[config.mk]
export PLATFORM = asap7
export DESIGN_NAME = alu_issue_stage
export DESIGN_NICKNAME = d
export VERILOG_FILES = /design/src/rtl/alu_issue_stage.sv
export SDC_FILE = /design/constraint.sdc
export NUM_CORES = 1
export LEC_CHECK = 0
export BUFFER_PORTS_ARGS = -buffer_cell BUFx2_ASAP7_75t_R
export CAP_MARGIN = 20
export CORE_ASPECT_RATIO = 0.8
export CORE_MARGIN = 2
export CORE_UTILIZATION = 55
export CORNER = WC
export CTS_CLUSTER_DIAMETER = 30
export DETAILED_ROUTE_END_ITERATION = 10
export GPL_TIMING_DRIVEN = 0
export PLACE_DENSITY = 0.77
export SLEW_MARGIN = 5
export SYNTH_ARGS = -nofsm -noshare
export SYNTH_HDL_FRONTEND = slang
export SYNTH_SLANG_ARGS = --single-unit
[constraint.sdc]
# times in ps, capacitances in fF
create_clock -name clk_i -period 670 [get_ports clk_i]
set_input_delay 67 -clock clk_i [delete_from_list [all_inputs] [get_ports clk_i]]
set_output_delay 67 -clock clk_i [all_outputs]
set_load 2 [all_outputs]
[src/rtl/alu_issue_stage.sv]
`timescale 1ns/1ps
`default_nettype none
// ============================================================================
// Module   : alu_issue_stage
// Purpose  : RV32I decode-and-issue stage feeding the ALU. Accepts fetched
//            instructions over valid/ready, reads rs1/rs2 from the register
//            file in the accept cycle, decodes OP / OP-IMM / LUI / AUIPC into
//            {operand A, operand B, ALU op, rd} and presents the result to
//            execute through a registered 2-entry skid buffer.
// Ports    : clk_i, rst_ni (async, active-low), flush_i
//            instr_valid_i / instr_ready_o / instr_i / pc_i  : upstream side
//            rs1_addr_o, rs2_addr_o, rs1_data_i, rs2_data_i  : register file
//            ex_valid_o / ex_ready_i, alu_a_o, alu_b_o, alu_op_o,
//            rd_addr_o, pc_o, illegal_o                      : execute side
// Revision : 1.0 - initial release
// ============================================================================
module alu_issue_stage #(
  parameter int                    DATA_WIDTH   = 32,
  parameter int                    ALU_OP_WIDTH = 4,
  parameter logic [DATA_WIDTH-1:0] RESET_PC_TAG = '0
) (
  input  logic                    clk_i,
  input  logic                    rst_ni,
  input  logic                    flush_i,
  input  logic                    instr_valid_i,
  output logic                    instr_ready_o,
  input  logic [31:0]             instr_i,
  input  logic [DATA_WIDTH-1:0]   pc_i,
  output logic [4:0]              rs1_addr_o,
  output logic [4:0]              rs2_addr_o,
  input  logic [DATA_WIDTH-1:0]   rs1_data_i,
  input  logic [DATA_WIDTH-1:0]   rs2_data_i,
  output logic                    ex_valid_o,
  input  logic                    ex_ready_i,
  output logic [DATA_WIDTH-1:0]   alu_a_o,
  output logic [DATA_WIDTH-1:0]   alu_b_o,
  output logic [ALU_OP_WIDTH-1:0] alu_op_o,
  output logic [4:0]              rd_addr_o,
  output logic [DATA_WIDTH-1:0]   pc_o,
  output logic                    illegal_o
);

  // --------------------------------------------------------------------------
  // ALU op encoding shared with the execute stage
  // --------------------------------------------------------------------------
  localparam logic [ALU_OP_WIDTH-1:0] c_alu_add  = ALU_OP_WIDTH'(0);
  localparam logic [ALU_OP_WIDTH-1:0] c_alu_sub  = ALU_OP_WIDTH'(1);
  localparam logic [ALU_OP_WIDTH-1:0] c_alu_sll  = ALU_OP_WIDTH'(2);
  localparam logic [ALU_OP_WIDTH-1:0] c_alu_slt  = ALU_OP_WIDTH'(3);
  localparam logic [ALU_OP_WIDTH-1:0] c_alu_sltu = ALU_OP_WIDTH'(4);
  localparam logic [ALU_OP_WIDTH-1:0] c_alu_xor  = ALU_OP_WIDTH'(5);
  localparam logic [ALU_OP_WIDTH-1:0] c_alu_srl  = ALU_OP_WIDTH'(6);
  localparam logic [ALU_OP_WIDTH-1:0] c_alu_sra  = ALU_OP_WIDTH'(7);
  localparam logic [ALU_OP_WIDTH-1:0] c_alu_or   = ALU_OP_WIDTH'(8);
  localparam logic [ALU_OP_WIDTH-1:0] c_alu_and  = ALU_OP_WIDTH'(9);

  localparam logic [6:0] c_opc_op    = 7'b0110011;
  localparam logic [6:0] c_opc_imm   = 7'b0010011;
  localparam logic [6:0] c_opc_lui   = 7'b0110111;
  localparam logic [6:0] c_opc_auipc = 7'b0010111;

  localparam logic [6:0] c_f7_base = 7'b0000000;
  localparam logic [6:0] c_f7_alt  = 7'b0100000;

  // Buffer entry payload: {a, b, op, rd, pc, illegal}
  localparam int c_pl_w = 3 * DATA_WIDTH + ALU_OP_WIDTH + 5 + 1;
  localparam logic [c_pl_w-1:0] c_m_rst = {{DATA_WIDTH{1'b0}}, {DATA_WIDTH{1'b0}},
                                           c_alu_add, 5'd0, RESET_PC_TAG, 1'b0};

  // funct3 -> base ALU op (the ADD/SUB and SRL/SRA split is resolved by funct7)
  function automatic logic [ALU_OP_WIDTH-1:0] f3_op(input logic [2:0] f3);
    logic [ALU_OP_WIDTH-1:0] op;
    case (f3)
      3'b000:  op = c_alu_add;
      3'b001:  op = c_alu_sll;
      3'b010:  op = c_alu_slt;
      3'b011:  op = c_alu_sltu;
      3'b100:  op = c_alu_xor;
      3'b101:  op = c_alu_srl;
      3'b110:  op = c_alu_or;
      default: op = c_alu_and;
    endcase
    return op;
  endfunction

  // --------------------------------------------------------------------------
  // Register file addresses come straight off the incoming word so the read
  // data is available in the same (accept) cycle.
  // --------------------------------------------------------------------------
  assign rs1_addr_o = instr_i[19:15];
  assign rs2_addr_o = instr_i[24:20];

  // --------------------------------------------------------------------------
  // Decode
  // --------------------------------------------------------------------------
  logic [6:0]              w_opcode;
  logic [2:0]              w_f3;
  logic [6:0]              w_f7;
  logic [DATA_WIDTH-1:0]   w_imm_i;
  logic [DATA_WIDTH-1:0]   w_imm_u;
  logic [DATA_WIDTH-1:0]   w_a;
  logic [DATA_WIDTH-1:0]   w_b;
  logic [ALU_OP_WIDTH-1:0] w_op;
  logic [4:0]              w_rd;
  logic                    w_ill;
  logic [c_pl_w-1:0]       w_dec_pl;

  assign w_opcode = instr_i[6:0];
  assign w_f3     = instr_i[14:12];
  assign w_f7     = instr_i[31:25];
  assign w_imm_i  = DATA_WIDTH'($signed(instr_i[31:20]));
  assign w_imm_u  = DATA_WIDTH'($signed({instr_i[31:12], 12'h000}));

  always_comb begin
    w_ill = 1'b0;
    w_op  = c_alu_add;
    w_a   = '0;
    w_b   = '0;
    w_rd  = instr_i[11:7];
    case (w_opcode)
      c_opc_op: begin
        w_a = rs1_data_i;
        w_b = rs2_data_i;
        w_op = f3_op(w_f3);
        // Only ADD/SUB and SRL/SRA have an alternate funct7 encoding
        if (w_f7 == c_f7_alt && (w_f3 == 3'b000 || w_f3 == 3'b101)) begin
          w_op = (w_f3 == 3'b000) ? c_alu_sub : c_alu_sra;
        end else if (w_f7 != c_f7_base) begin
          w_ill = 1'b1;
        end
      end
      c_opc_imm: begin
        w_a  = rs1_data_i;
        w_b  = w_imm_i;
        w_op = f3_op(w_f3);
        // Shift-immediates reuse imm[11:5] as funct7; all others are plain imm
        if (w_f3 == 3'b001) begin
          if (w_f7 != c_f7_base) begin
            w_ill = 1'b1;
          end
        end else if (w_f3 == 3'b101) begin
          if (w_f7 == c_f7_alt) begin
            w_op = c_alu_sra;
          end else if (w_f7 != c_f7_base) begin
            w_ill = 1'b1;
          end
        end
      end
      c_opc_lui: begin
        w_b = w_imm_u;
      end
      c_opc_auipc: begin
        w_a = pc_i;
        w_b = w_imm_u;
      end
      default: begin
        w_ill = 1'b1;
      end
    endcase
    // Undecodable words issue as a harmless ADD 0+0 to x0 with the flag set
    if (w_ill) begin
      w_op = c_alu_add;
      w_a  = '0;
      w_b  = '0;
      w_rd = 5'd0;
    end
  end

  assign w_dec_pl = {w_a, w_b, w_op, w_rd, pc_i, w_ill};

  // --------------------------------------------------------------------------
  // Two-entry skid buffer: M drives the outputs, S absorbs the one extra
  // accept that can land after ready was registered high.
  // --------------------------------------------------------------------------
  logic              r_m_valid;
  logic              r_s_valid;
  logic [c_pl_w-1:0] r_m_pl;
  logic [c_pl_w-1:0] r_s_pl;
  logic              r_ready;

  logic              w_accept;
  logic              w_consume;
  logic              w_m_free;
  logic              w_m_valid_n;
  logic              w_s_valid_n;
  logic [c_pl_w-1:0] w_m_pl_n;
  logic [c_pl_w-1:0] w_s_pl_n;

  assign w_accept  = instr_valid_i & r_ready;
  assign w_consume = r_m_valid & ex_ready_i;
  assign w_m_free  = ~r_m_valid | w_consume;

  always_comb begin
    w_m_valid_n = r_m_valid;
    w_s_valid_n = r_s_valid;
    w_m_pl_n    = r_m_pl;
    w_s_pl_n    = r_s_pl;
    if (flush_i) begin
      // Flush wins over every move; an entry accepted now is dropped
      w_m_valid_n = 1'b0;
      w_s_valid_n = 1'b0;
    end else if (w_accept) begin
      if (w_m_free) begin
        w_m_valid_n = 1'b1;
        if (r_s_valid) begin
          // Older S entry must leave first to preserve order
          w_m_pl_n = r_s_pl;
          w_s_pl_n = w_dec_pl;
        end else begin
          w_m_pl_n = w_dec_pl;
        end
      end else begin
        w_s_valid_n = 1'b1;
        w_s_pl_n    = w_dec_pl;
      end
    end else if (w_consume) begin
      if (r_s_valid) begin
        w_m_pl_n    = r_s_pl;
        w_s_valid_n = 1'b0;
      end else begin
        w_m_valid_n = 1'b0;
      end
    end
  end

  always_ff @(posedge clk_i or negedge rst_ni) begin
    if (!rst_ni) begin
      r_m_valid <= 1'b0;
      r_s_valid <= 1'b0;
      r_m_pl    <= c_m_rst;
      r_s_pl    <= '0;
      r_ready   <= 1'b1;
    end else begin
      r_m_valid <= w_m_valid_n;
      r_s_valid <= w_s_valid_n;
      r_m_pl    <= w_m_pl_n;
      r_s_pl    <= w_s_pl_n;
      // Ready only while the skid slot is free next cycle
      r_ready   <= ~w_s_valid_n;
    end
  end

  assign instr_ready_o = r_ready;
  assign ex_valid_o    = r_m_valid;
  assign {alu_a_o, alu_b_o, alu_op_o, rd_addr_o, pc_o, illegal_o} = r_m_pl;

endmodule
`default_nettype wire
; Word-level counts from Yosys, hierarchy flattened
; Index checks and enable logic that the tools add are counted.
[classes]
addsub = 0
mul = 0
div_mod_pow = 0
order_cmp = 0
eq_ne = 15
shift = 0
muxes = 35
n_bitwise = 6
reduce_logical = 12
[ops]
columns = op, count
row1 = 106-bit two-way mux, 7
row2 = 32-bit case mux with 3 select lines, 1
row3 = 32-bit two-way mux, 2
row4 = 32-bit case mux with 2 select lines, 1
row5 = 4-bit case mux with 7 select lines, 1
row6 = "7-bit by 6-bit equality test with 1-bit output, second input constant", 3
row7 = 4-bit two-way mux, 5
row8 = "7-bit by 5-bit equality test with 1-bit output, second input constant", 2
row9 = 1-bit two-way mux, 14
row10 = "3-bit equality test, second input constant", 3
row11 = 4-bit case mux with 2 select lines, 1
row12 = 7-bit nonzero test, 1
row13 = "3-bit by 2-bit equality test with 1-bit output, second input constant", 2
row14 = "3-bit by 2-bit != test with 1-bit output, second input constant", 2
row15 = 3-bit AND reduction, 2
row16 = 5-bit two-way mux, 1
row17 = 4-bit AND reduction, 1
row18 = 2-bit nonzero test, 2
row19 = 2-bit OR reduction, 2
row20 = "3-bit by 1-bit equality test with 1-bit output, second input constant", 1
row21 = 3-bit logical NOT, 1
row22 = 3-bit two-way mux, 1
row23 = 1-bit inverter, 3
row24 = 1-bit case mux with 3 select lines, 1
row25 = other kinds (7), 8
[word_totals]
register_bits = 215
latch_bits = 0
mem_bits_rw = 0
rom_bits = 0
in_bits = 133
out_inout_bits = 118
n_memories = 0

; Longest topological paths before layout
; Gate-level depths: netlist of run 1.
[logic_depth]
depth_word = 10
mapped_depth = 10
mapped_depth_nobuf = 6

; Worst setup path before layout of run 1
; Ideal clock, no wire load.
[synth_timing]
path_type = reg-to-reg
from = register r_m_valid (netlist: ex_valid_o)
to = register r_m_pl[38]
setup_time_ps = 39.8
t_arrival_ps = 413.9
required_ps = 630.2
setup_slack_ps = 216.3
path_stages_with_launch = 7
synth_period_minus_slack_ps = 453.7
path_cell_list = DFFASRHQNx1 INVx1 AOI221x1 AND2x2 BUFx2 BUFx2 AOI221x1
[synth_between]
elab_chain_len = 4
[synth_rtl]
columns = element, line_no
row1 = start: declaration, 175  ; logic r_m_valid;
row2 = start signal: assignment, 234  ; r_m_valid <= w_m_valid_n;
row3 = 1-bit bitwise AND / 1-bit inverter (equally long branches), "190, 191"
row4 = 1-bit bitwise OR, 191  ; assign w_m_free = ~r_m_valid | w_consume;
row5 = 2-bit by 1-bit != test with 1-bit output (no line), --
row6 = 4-bit AND reduction (no line) (*), --
row7 = end signal: assignment, 230  ; r_m_pl <= c_m_rst;
row8 = end signal: assignment, 236  ; r_m_pl <= w_m_pl_n;
row9 = end: declaration, 177  ; logic [c_pl_w-1:0] r_m_pl;
; Every way passes the cells marked *; elsewhere a longest branch is shown, timed or not.
; A chain may end at the register's enable or synchronous reset.

; Final worst setup path of run 1
[layout_timing]
from = register r_ready (netlist: instr_ready_o)
to = register r_m_pl[88]
[layout_between]
elab_chain_len = 3
[layout_rtl]
columns = element, line_no
row1 = start: declaration, 179  ; logic r_ready;
row2 = start signal: assignment, 239  ; r_ready <= ~w_s_valid_n;
row3 = 1-bit bitwise AND (*), 189  ; assign w_accept = instr_valid_i & r_ready;
row4 = 2-bit by 1-bit != test with 1-bit output (no line) / 2-bit nonzero test (equally long branches), --
row5 = 4-bit AND reduction (no line), --
; Marked as above.

==> metrics.txt, run 1 <==
outcome finished, final reports clean; die area 463 sq um; P&R area growth vs syn 30.2%; NumNets Final 1876; Mapped Cells 1099; worst-margin pin slew 243 ps; GP Congestion 0.584; Main synth FF type DFFASRHQNx1; Peak VDD IR 1.68 mV; total track usage 11.7%; # clock sinks 215; crit path time final 575 ps; CP Capture Type register; max frequency 1740 MHz; FP Rows 57; Initial Util 56.1%; htree depth 1; Post-Route WL 4710 microns; First-pass DRT Iterations 4; core footprint 300 sq um; final setup TNS 0 ps; share of layout cells above drive strength 1 40.4%; Mapped Area 168 sq um; CTS tree done; top cells by count, synth DFFASRHQNx1, INVx1, BUFx2, AOI21x1, AND2x2; Syn Area/Cell 0.153 sq um; Tcrit/Tclk final 85.8%; Inserted Clock Buffers 26; Startpoint Class register; via count 13900; first-pass GRT wire length 7020 microns; antenna diode count 0; Final Util 73.0%; GRT Residual Overflow 0; Yosys reg bits 215; vias in the first global route 12300; Seq/Total Area, Yosys 48.5%; final slew viol count 0; top-count cell post-synth DFFASRHQNx1; Yosys top cell area share 48.5%; largest area contributor in the netlist DFFASRHQNx1; IO Pins 251; Hold Path Class in -> reg; final setup vio count 0; Critical Path Fanout Max 10; P per Cell Area 4780 nW/um^2; clk_skew 11.1 ps; setup bufs post-CTS 0; routed wire length per instance 2.51 microns; yosys synthesis warning count 1; drt initial violations 398; Post-DRT Antenna Nets 0; Pleak 2040 nW; clock-pin slew on the worst setup and hold paths 23 ps; ys async rst share 100%; critical path required time 771 ps; largest net degree at the start of global routing 70; die width 23.6 microns; Vias/cell 7.39; CTS Buffer Depth 3; RSZ-0062 raised after global routing false; unique cell type count in the Yosys netlist 33; max-cap violations 0; remaining routing DRC violations 0; Final HPWL DP 3480 microns; Max-slew headroom 24.2%; CP Data Arrival Time 676 ps; dominant cells by area after synthesis DFFASRHQNx1, AOI221x1, AOI21x1; Final Hold Fails 0; worst skew pair latency 143 ps; IO buf count 245; chip height 19.6 microns; CTS root buf BUFx4; kind of critical path reg -> reg
[metal layers]
metal	up-vias	track usage, %	wire (microns)
M2	7489	27.4	1560
M3	1318	22.8	2200
M7	-	0	0
M6	0	0	0
M1	4845	-	-
M4	227	3.71	691
M5	0	3.66	261
[cell usage in the layout, fill, tap and decap left out, drive strengths merged, types with 4 or more instances in the layout]
master / instances
AO21: 56
OR2: 5
AND2: 78
OAI21: 4
AO32: 13
NOR2: 38
AND3: 75
DFFASRHQN: 215
AO22: 32
AOI21: 95
AND4: 5
NAND2: 95
AOI221: 56
OA22: 4
OA211: 34
TIEHI: 215
BUF: 567
AO221: 33
INV: 131
[cells by family after synthesis]
group | after synthesis | synth area share [%]
AO/OA/AOI/OAI | 332 | 25.9
AND/OR/NAND/NOR | 302 | 16.5
buffers and inverters | 248 | 8.98
flip-flops | 215 | 48.5
XOR/XNOR | 1 | 0.0954
other | 1 | 0.0260
[critical path: stages (launching register included)]
cell and delay [ps]:
DFFASRHQNx1 88, INVx2 19, NAND2x1 44, AOI221x1 124
AND2x2 81, BUFx2 63, BUFx2 72, AOI221x1 32
[power breakdown]
group | switching, mW | internal, mW
combinational | 0.160 | 0.157
sequential | 0.0584 | 0.397
clock | 0.106 | 0.166
[state kept, by name (all words and copies together), names as in the netlist]
name,count
ex_valid_o,1
r_s_pl,106
instr_ready_o,1
r_s_valid,1
r_m_pl,106
[path summary, 6_finish.rpt]
| check | startpoint | to | slack [ps] | depth (start not counted) |
|---|---|---|---|---|
| min in group asynchronous | rst_ni | r_s_pl[72] | 27 | 5 |
| hold / removal | rs2_data_i[30] | r_s_pl[72] | 7 | 4 |
| setup reg to reg | instr_ready_o | r_m_pl[88] | 95 | 7 |
| max in group asynchronous | rst_ni | r_m_pl[62] | 525 | 5 |
| hold reg to reg | r_m_pl[7] | r_m_pl[7] | 83 | 1 |
| setup / recovery | instr_ready_o | r_m_pl[88] | 95 | 7 |
[stage by stage]
stage / power (mW) / setup WS, ps / instances / cell area (sq um) / hold slack, ps
2_1_floorplan: 0.663 / 216 / 1313 / 178 / 24.2
3_3_place_gp: 0.761 / -282 / 1672 / 199 / 83.4
3_5_place_dp: 0.767 / 101 / 1675 / 200 / 83.7
4_1_cts: 1.05 / 96.4 / 1852 / 217 / 0.0838
5_1_grt: 1.08 / 75.4 / 1877 / 219 / 0.463
6_report: 1.05 / 95.1 / 1877 / 219 / 7.09
[final cells by class]
cell class              instances  area [sq um]
well taps                     114          3.32
fillers                      1591          81.1
multi-input cells             635          71.5
inverters                     131          5.74
flip-flops and latches        215          81.5
plain buffers                 117          9.36
tie cells                     215          9.40
repair buffers                402          30.5
clock buffers                  48          7.55
[timing repair]
item	in CTS	in global routing
hold endpoints to repair	185	26
hold buffers	129	25
resized for setup	0	0
(Power assumes the default switching activity.)
==> inputs of run 2 (changes only) <==
Settings changed: MAX_ROUTING_LAYER set to M5.
==> metrics.txt, run 2 (same netlist as run 1, synthesis figures left out) <==
outcome finished, final reports clean; P&R area growth vs syn 30.2% (unchanged); CP Data Arrival Time 676 ps (about the same); Post-Place Cells 1675 (unchanged); Vias/cell 7.33 (-0.82%); setup bufs post-CTS 0 (unchanged); die width 23.6 microns (unchanged); Hold Startpoint rs2_data_i[30]; core footprint 300 sq um (unchanged); Peak VDD IR 1.67 mV (-0.63%); largest net degree at the start of global routing 70 (unchanged); CTS tree done; Hold Path Class in -> reg; Post-Route WL 4710 microns (about the same); GRT Residual Overflow 0 (unchanged); Pleak 2040 nW (unchanged); Critical Path Fanout Max 10 (unchanged); htree depth 1 (unchanged); Crit Reg-Reg Endpoint r_m_pl[35]; Initial Util 56.1% (unchanged); wire length on M2 1530 microns (-1.6%); NumNets Final 1876 (unchanged); routed wire length per instance 2.51 microns (about the same); reg2reg path depth 7 (unchanged); clock-pin slew on the worst setup and hold paths 23 ps (about the same); CP endpoint r_m_pl[35]; max-cap violations 0 (unchanged); Max-slew headroom 23.8% (-0.35 points); via count 13800 (-0.82%); CP Capture Type register; Inserted Clock Buffers 26 (unchanged); clk_skew 10.8 ps (-0.308 ps); drt initial violations 422 (+6.0%); die area 463 sq um (unchanged); share of layout cells above drive strength 1 40.4% (unchanged); worst-margin pin slew 244 ps (+1.12 ps); flop-to-flop setup slack 100 ps (+4 ps); Final HPWL DP 3480 microns (unchanged); beginning of the critical path instr_ready_o; max frequency 1750 MHz (+0.78%); Post-DRT Antenna Nets 0 (unchanged); Cell Count, Final, Fillers Out 1877 (unchanged); crit path time final 570 ps (-4.46 ps); total track usage 15.3% (+3.6 points); worst skew pair latency 141 ps (-2 ps); final setup TNS 0 ps (unchanged); final slew viol count 0 (unchanged); Largest regs r_m_pl (106), r_s_pl (106); RSZ-0062 raised after global routing false; commonest non-fill, non-tap cell in the layout BUFx2; Hold Buf Count CTS 129 (unchanged); commonest non-fill, non-tap cells in the layout BUFx2, DFFASRHQNx1, TIEHIx1; WL M4 720 microns (+4.2%); GP Congestion 0.652 (+12%); chip height 19.6 microns (unchanged); worst path cell trace INVx2 -> NAND2x1 -> AOI221x1 -> AND2x2 -> BUFx2 -> BUFx2 -> AOI221x1; Resize count post-CTS 0 (unchanged); M3 wire len 2170 microns (-1.4%); P per Cell Area 4770 nW/um^2 (-0.10%); remaining routing DRC violations 0 (unchanged); reg2reg start instr_ready_o; First-pass DRT Iterations 4 (unchanged); CTS root buf BUFx4; Slowest cell on crit path AOI221x1; CP max stage delay 123 ps (-2 ps); critical path required time 776 ps (+4 ps); vias in the first global route 12300 (+0.057%); FP Rows 57 (unchanged); Final Hold Fails 0 (unchanged); CTS Buffer Depth 3 (unchanged); first-pass GRT wire length 7010 microns (-0.20%); # clock sinks 215 (unchanged); antenna diode count 0 (unchanged); Startpoint Class register; Tcrit/Tclk final 85.1% (-0.67 points); IO buf count 245 (unchanged); IO Pins 251 (unchanged); kind of critical path reg -> reg; final setup vio count 0 (unchanged)
## run 2: cell counts in the layout (fill, tap and decap cells not counted)
No cell type changed its count.
## run 2: stage by stage
step	hold slack [ps]	utilization, %	setup WS, ps	power [mW]	cell area (sq um)
6_report	7.74	73.0	99.5	1.05	219
5_1_grt	0.482	73.0	75.9	1.08	219
4_1_cts	0.0470	72.4	96.3	1.05	217
3_5_place_dp	83.7	66.7	101	0.767	200
3_3_place_gp	83.4	66.2	-282	0.761	199
2_1_floorplan	24.2	-	216	0.663	178
## run 2: cell type report
| cell class | instances | area [sq um] |
|---|---|---|
| Sequential cell | 215 | 81.5 |
| Fill cell | 1591 | 81.1 |
| Multi-Input combinational cell | 635 | 71.5 |
| Timing Repair Buffer | 402 | 30.5 |
| Tie cell | 215 | 9.40 |
| Buffer | 117 | 9.36 |
| Clock buffer | 48 | 7.55 |
| Inverter | 131 | 5.74 |
| Tap cell | 114 | 3.32 |
## run 2: where the power goes
part	switching (mW)	internal (mW)	leakage, nW
clock network	0.105	0.166	140
logic	0.159	0.157	1370
registers	0.0584	0.397	530
## run 2: worst max-delay path, delay by kind of cell, from the launching register on
kind	cells	cell delay, ps
compound gates	2	156
buf+inv	3	156
simple gates	2	125
flops	1	88
## run 2: metal layers
layer	global-route usage [%]	part of all wire, %
M2	27.5	33
M3	22.6	46
M4	3.75	15
M5	3.83	6.1
M6	-	0
M7	-	0
## run 2: worst min-delay path by stage
stage,endpoint,slack [ps],cells past startpoint
after detailed placement,r_m_pl[17],84,1
after global routing,r_s_pl[72],0.5,4
after global placement,r_m_pl[19],83,1
after CTS,r_s_pl[60],0.05,4
final,r_s_pl[72],8,4
after floorplan,instr_ready_o,24,0
==> inputs of run 3 (changes only) <==
Settings changed: GPL_TIMING_DRIVEN 0 to not set.
==> metrics.txt, run 3 (same netlist as run 1, synthesis figures left out) <==
outcome finished, final reports clean; FP Rows 57 (unchanged); CP Capture Type register; final setup TNS 0 ps (unchanged); Internal 0.713 mW (-1.1%); total track usage 14.4% (-0.85 points); remaining routing DRC violations 0 (unchanged); Final Hold Fails 0 (unchanged); CP endpoint r_m_pl[88]; Reg area 81.5 sq um (unchanged); IO buf count 250 (+2.0%); routed wire length per instance 2.49 microns (-0.72%); commonest non-fill, non-tap cells in the layout BUFx2, DFFASRHQNx1, TIEHIx1; largest net degree at the start of global routing 85 (+21%); Initial Util 56.1% (unchanged); vias in the first global route 11800 (-3.5%); clk_skew 10.5 ps (-0.307 ps); Seq pwr share 44.2% (+0.6 points); die area 463 sq um (unchanged); Tcrit/Tclk final 76.2% (-8.9 points); IO Pins 251 (unchanged); sw frac 30.9% (about the same); Clk network pwr share 26.1% (+0.2 points); Post-DRT Antenna Nets 0 (unchanged); clock-pin slew on the worst setup and hold paths 24 ps (about the same); NumNets Final 1770 (-5.7%); Final HPWL DP 3010 microns (-13%); drt initial violations 412 (-2.4%); kind of critical path reg -> reg; Startpoint Class register; area of the multi-input gates 71.5 sq um (about the same); P per Cell Area 4930 nW/um^2 (+3.2%); CTS Buffer Depth 3 (unchanged); # clock sinks 215 (unchanged); Inserted Clock Buffers 26 (unchanged); share of layout cells above drive strength 1 36.6% (-3.8 points); reg2reg path depth 5 (-2); commonest non-fill, non-tap cell in the layout BUFx2; reg2reg start instr_ready_o; via count 13300 (-3.3%); max-cap violations 0 (unchanged); P&R area growth vs syn 24.8%; antenna diode count 0 (unchanged); chip height 19.6 microns (unchanged); power share of the combinational group 29.7% (-0.7 points); First-pass DRT Iterations 5 (+1); Hold Path Class in -> reg; fill count 1536 (-3.5%); beginning of the critical path instr_ready_o; setup bufs post-CTS 0 (unchanged); flop-to-flop setup slack 159 ps (+60 ps); die width 23.6 microns (unchanged); Pleak 1830 nW (-10%); GRT Residual Overflow 0 (unchanged); critical path required time 791 ps (+15 ps); Max-slew headroom 12.9% (-11 points); Largest regs r_m_pl (106), r_s_pl (106); CTS tree done; P_sw 0.319 mW (-1.1%); max frequency 1960 MHz (+12%); Critical Path Fanout Max 33 (+23); worst skew pair latency 141 ps (about the same); final setup vio count 0 (unchanged); CP Data Arrival Time 632 ps (-44 ps); first-pass GRT wire length 6700 microns (-4.4%); htree depth 1 (unchanged); RSZ-0062 raised after global routing false; Vias/cell 7.52 (+2.5%); core footprint 300 sq um (unchanged); crit path time final 511 ps (-59.7 ps); Post-Route WL 4410 microns (-6.3%); Design Power 1.03 mW (-1.1%); final slew viol count 0 (unchanged); Crit Reg-Reg Endpoint r_m_pl[88]; CTS root buf BUFx4; Peak VDD IR 1.61 mV (-3.6%); GP Congestion 0.629 (-3.5%); worst-margin pin slew 279 ps (+34.9 ps)
-- run 3: power groups by stage --
stage	Combinational, mW	Sequential (mW)	Clock [mW]
final	0.307	0.457	0.269
after CTS	0.309	0.456	0.270
after global placement	0.293	0.459	0
after floorplan	0.213	0.450	0
after detailed placement	0.298	0.460	0
after global routing	0.326	0.461	0.281
-- run 3: what timing repair did --
action / 4_1_cts / 5_1_grt
setup endpoints to repair: 0 / 0
hold buffers: 127 / 13
hold endpoints to repair: 209 / 14
-- run 3: cell type report --
cell class              count  area share (%)
flip-flops and latches    215            38.8
clock buffers              48            3.56
repair buffers            413            14.7
multi-input cells         635            34.1
well taps                 114            1.58
inverters                 131            2.74
tie cells                 215            4.48
-- run 3: per-stage QoR --
stage / cells / hold WS [ps] / util [%] / area (sq um) / setup WS [ps]
floorplan: 1313 / 24.2 / - / 178 / 216
global placement: 1583 / 83.7 / 64.0 / 192 / 137
detailed placement: 1583 / 83.7 / 64.0 / 192 / 134
CTS: 1758 / 0.0709 / 69.6 / 209 / 163
global route: 1771 / 0.671 / 69.9 / 210 / 139
finish: 1771 / 7.17 / 69.9 / 210 / 159
-- run 3: worst min path at each step --
stage | startpoint | endpoint | cells after the start
floorplan | rst_ni | instr_ready_o | 0
global placement | r_m_pl[16] | r_m_pl[16] | 1
detailed placement | r_m_pl[14] | r_m_pl[14] | 1
CTS | instr_i[17] | r_s_pl[59] | 4
global route | instr_valid_i | ex_valid_o | 4
finish | instr_valid_i | ex_valid_o | 4
-- run 3: worst max-delay path: stages (launching register included) --
cell and delay, ps:
DFFASRHQNx1 87, INVx2 20, NAND2x1 44, AO221x2 154, BUFx2 122, AOI221x1 50
-- run 3: layer usage --
| layer | vias to the layer above | track usage, % | routed length (microns) |
|---|---|---|---|
| M1 | 4633 | - | - |
| M2 | 7206 | 26.0 | 1460 |
| M3 | 1240 | 20.9 | 2010 |
| M4 | 237 | 3.46 | 616 |
| M5 | 0 | 4.25 | 316 |
| M6 | 0 | - | 0 |
| M7 | - | - | 0 |
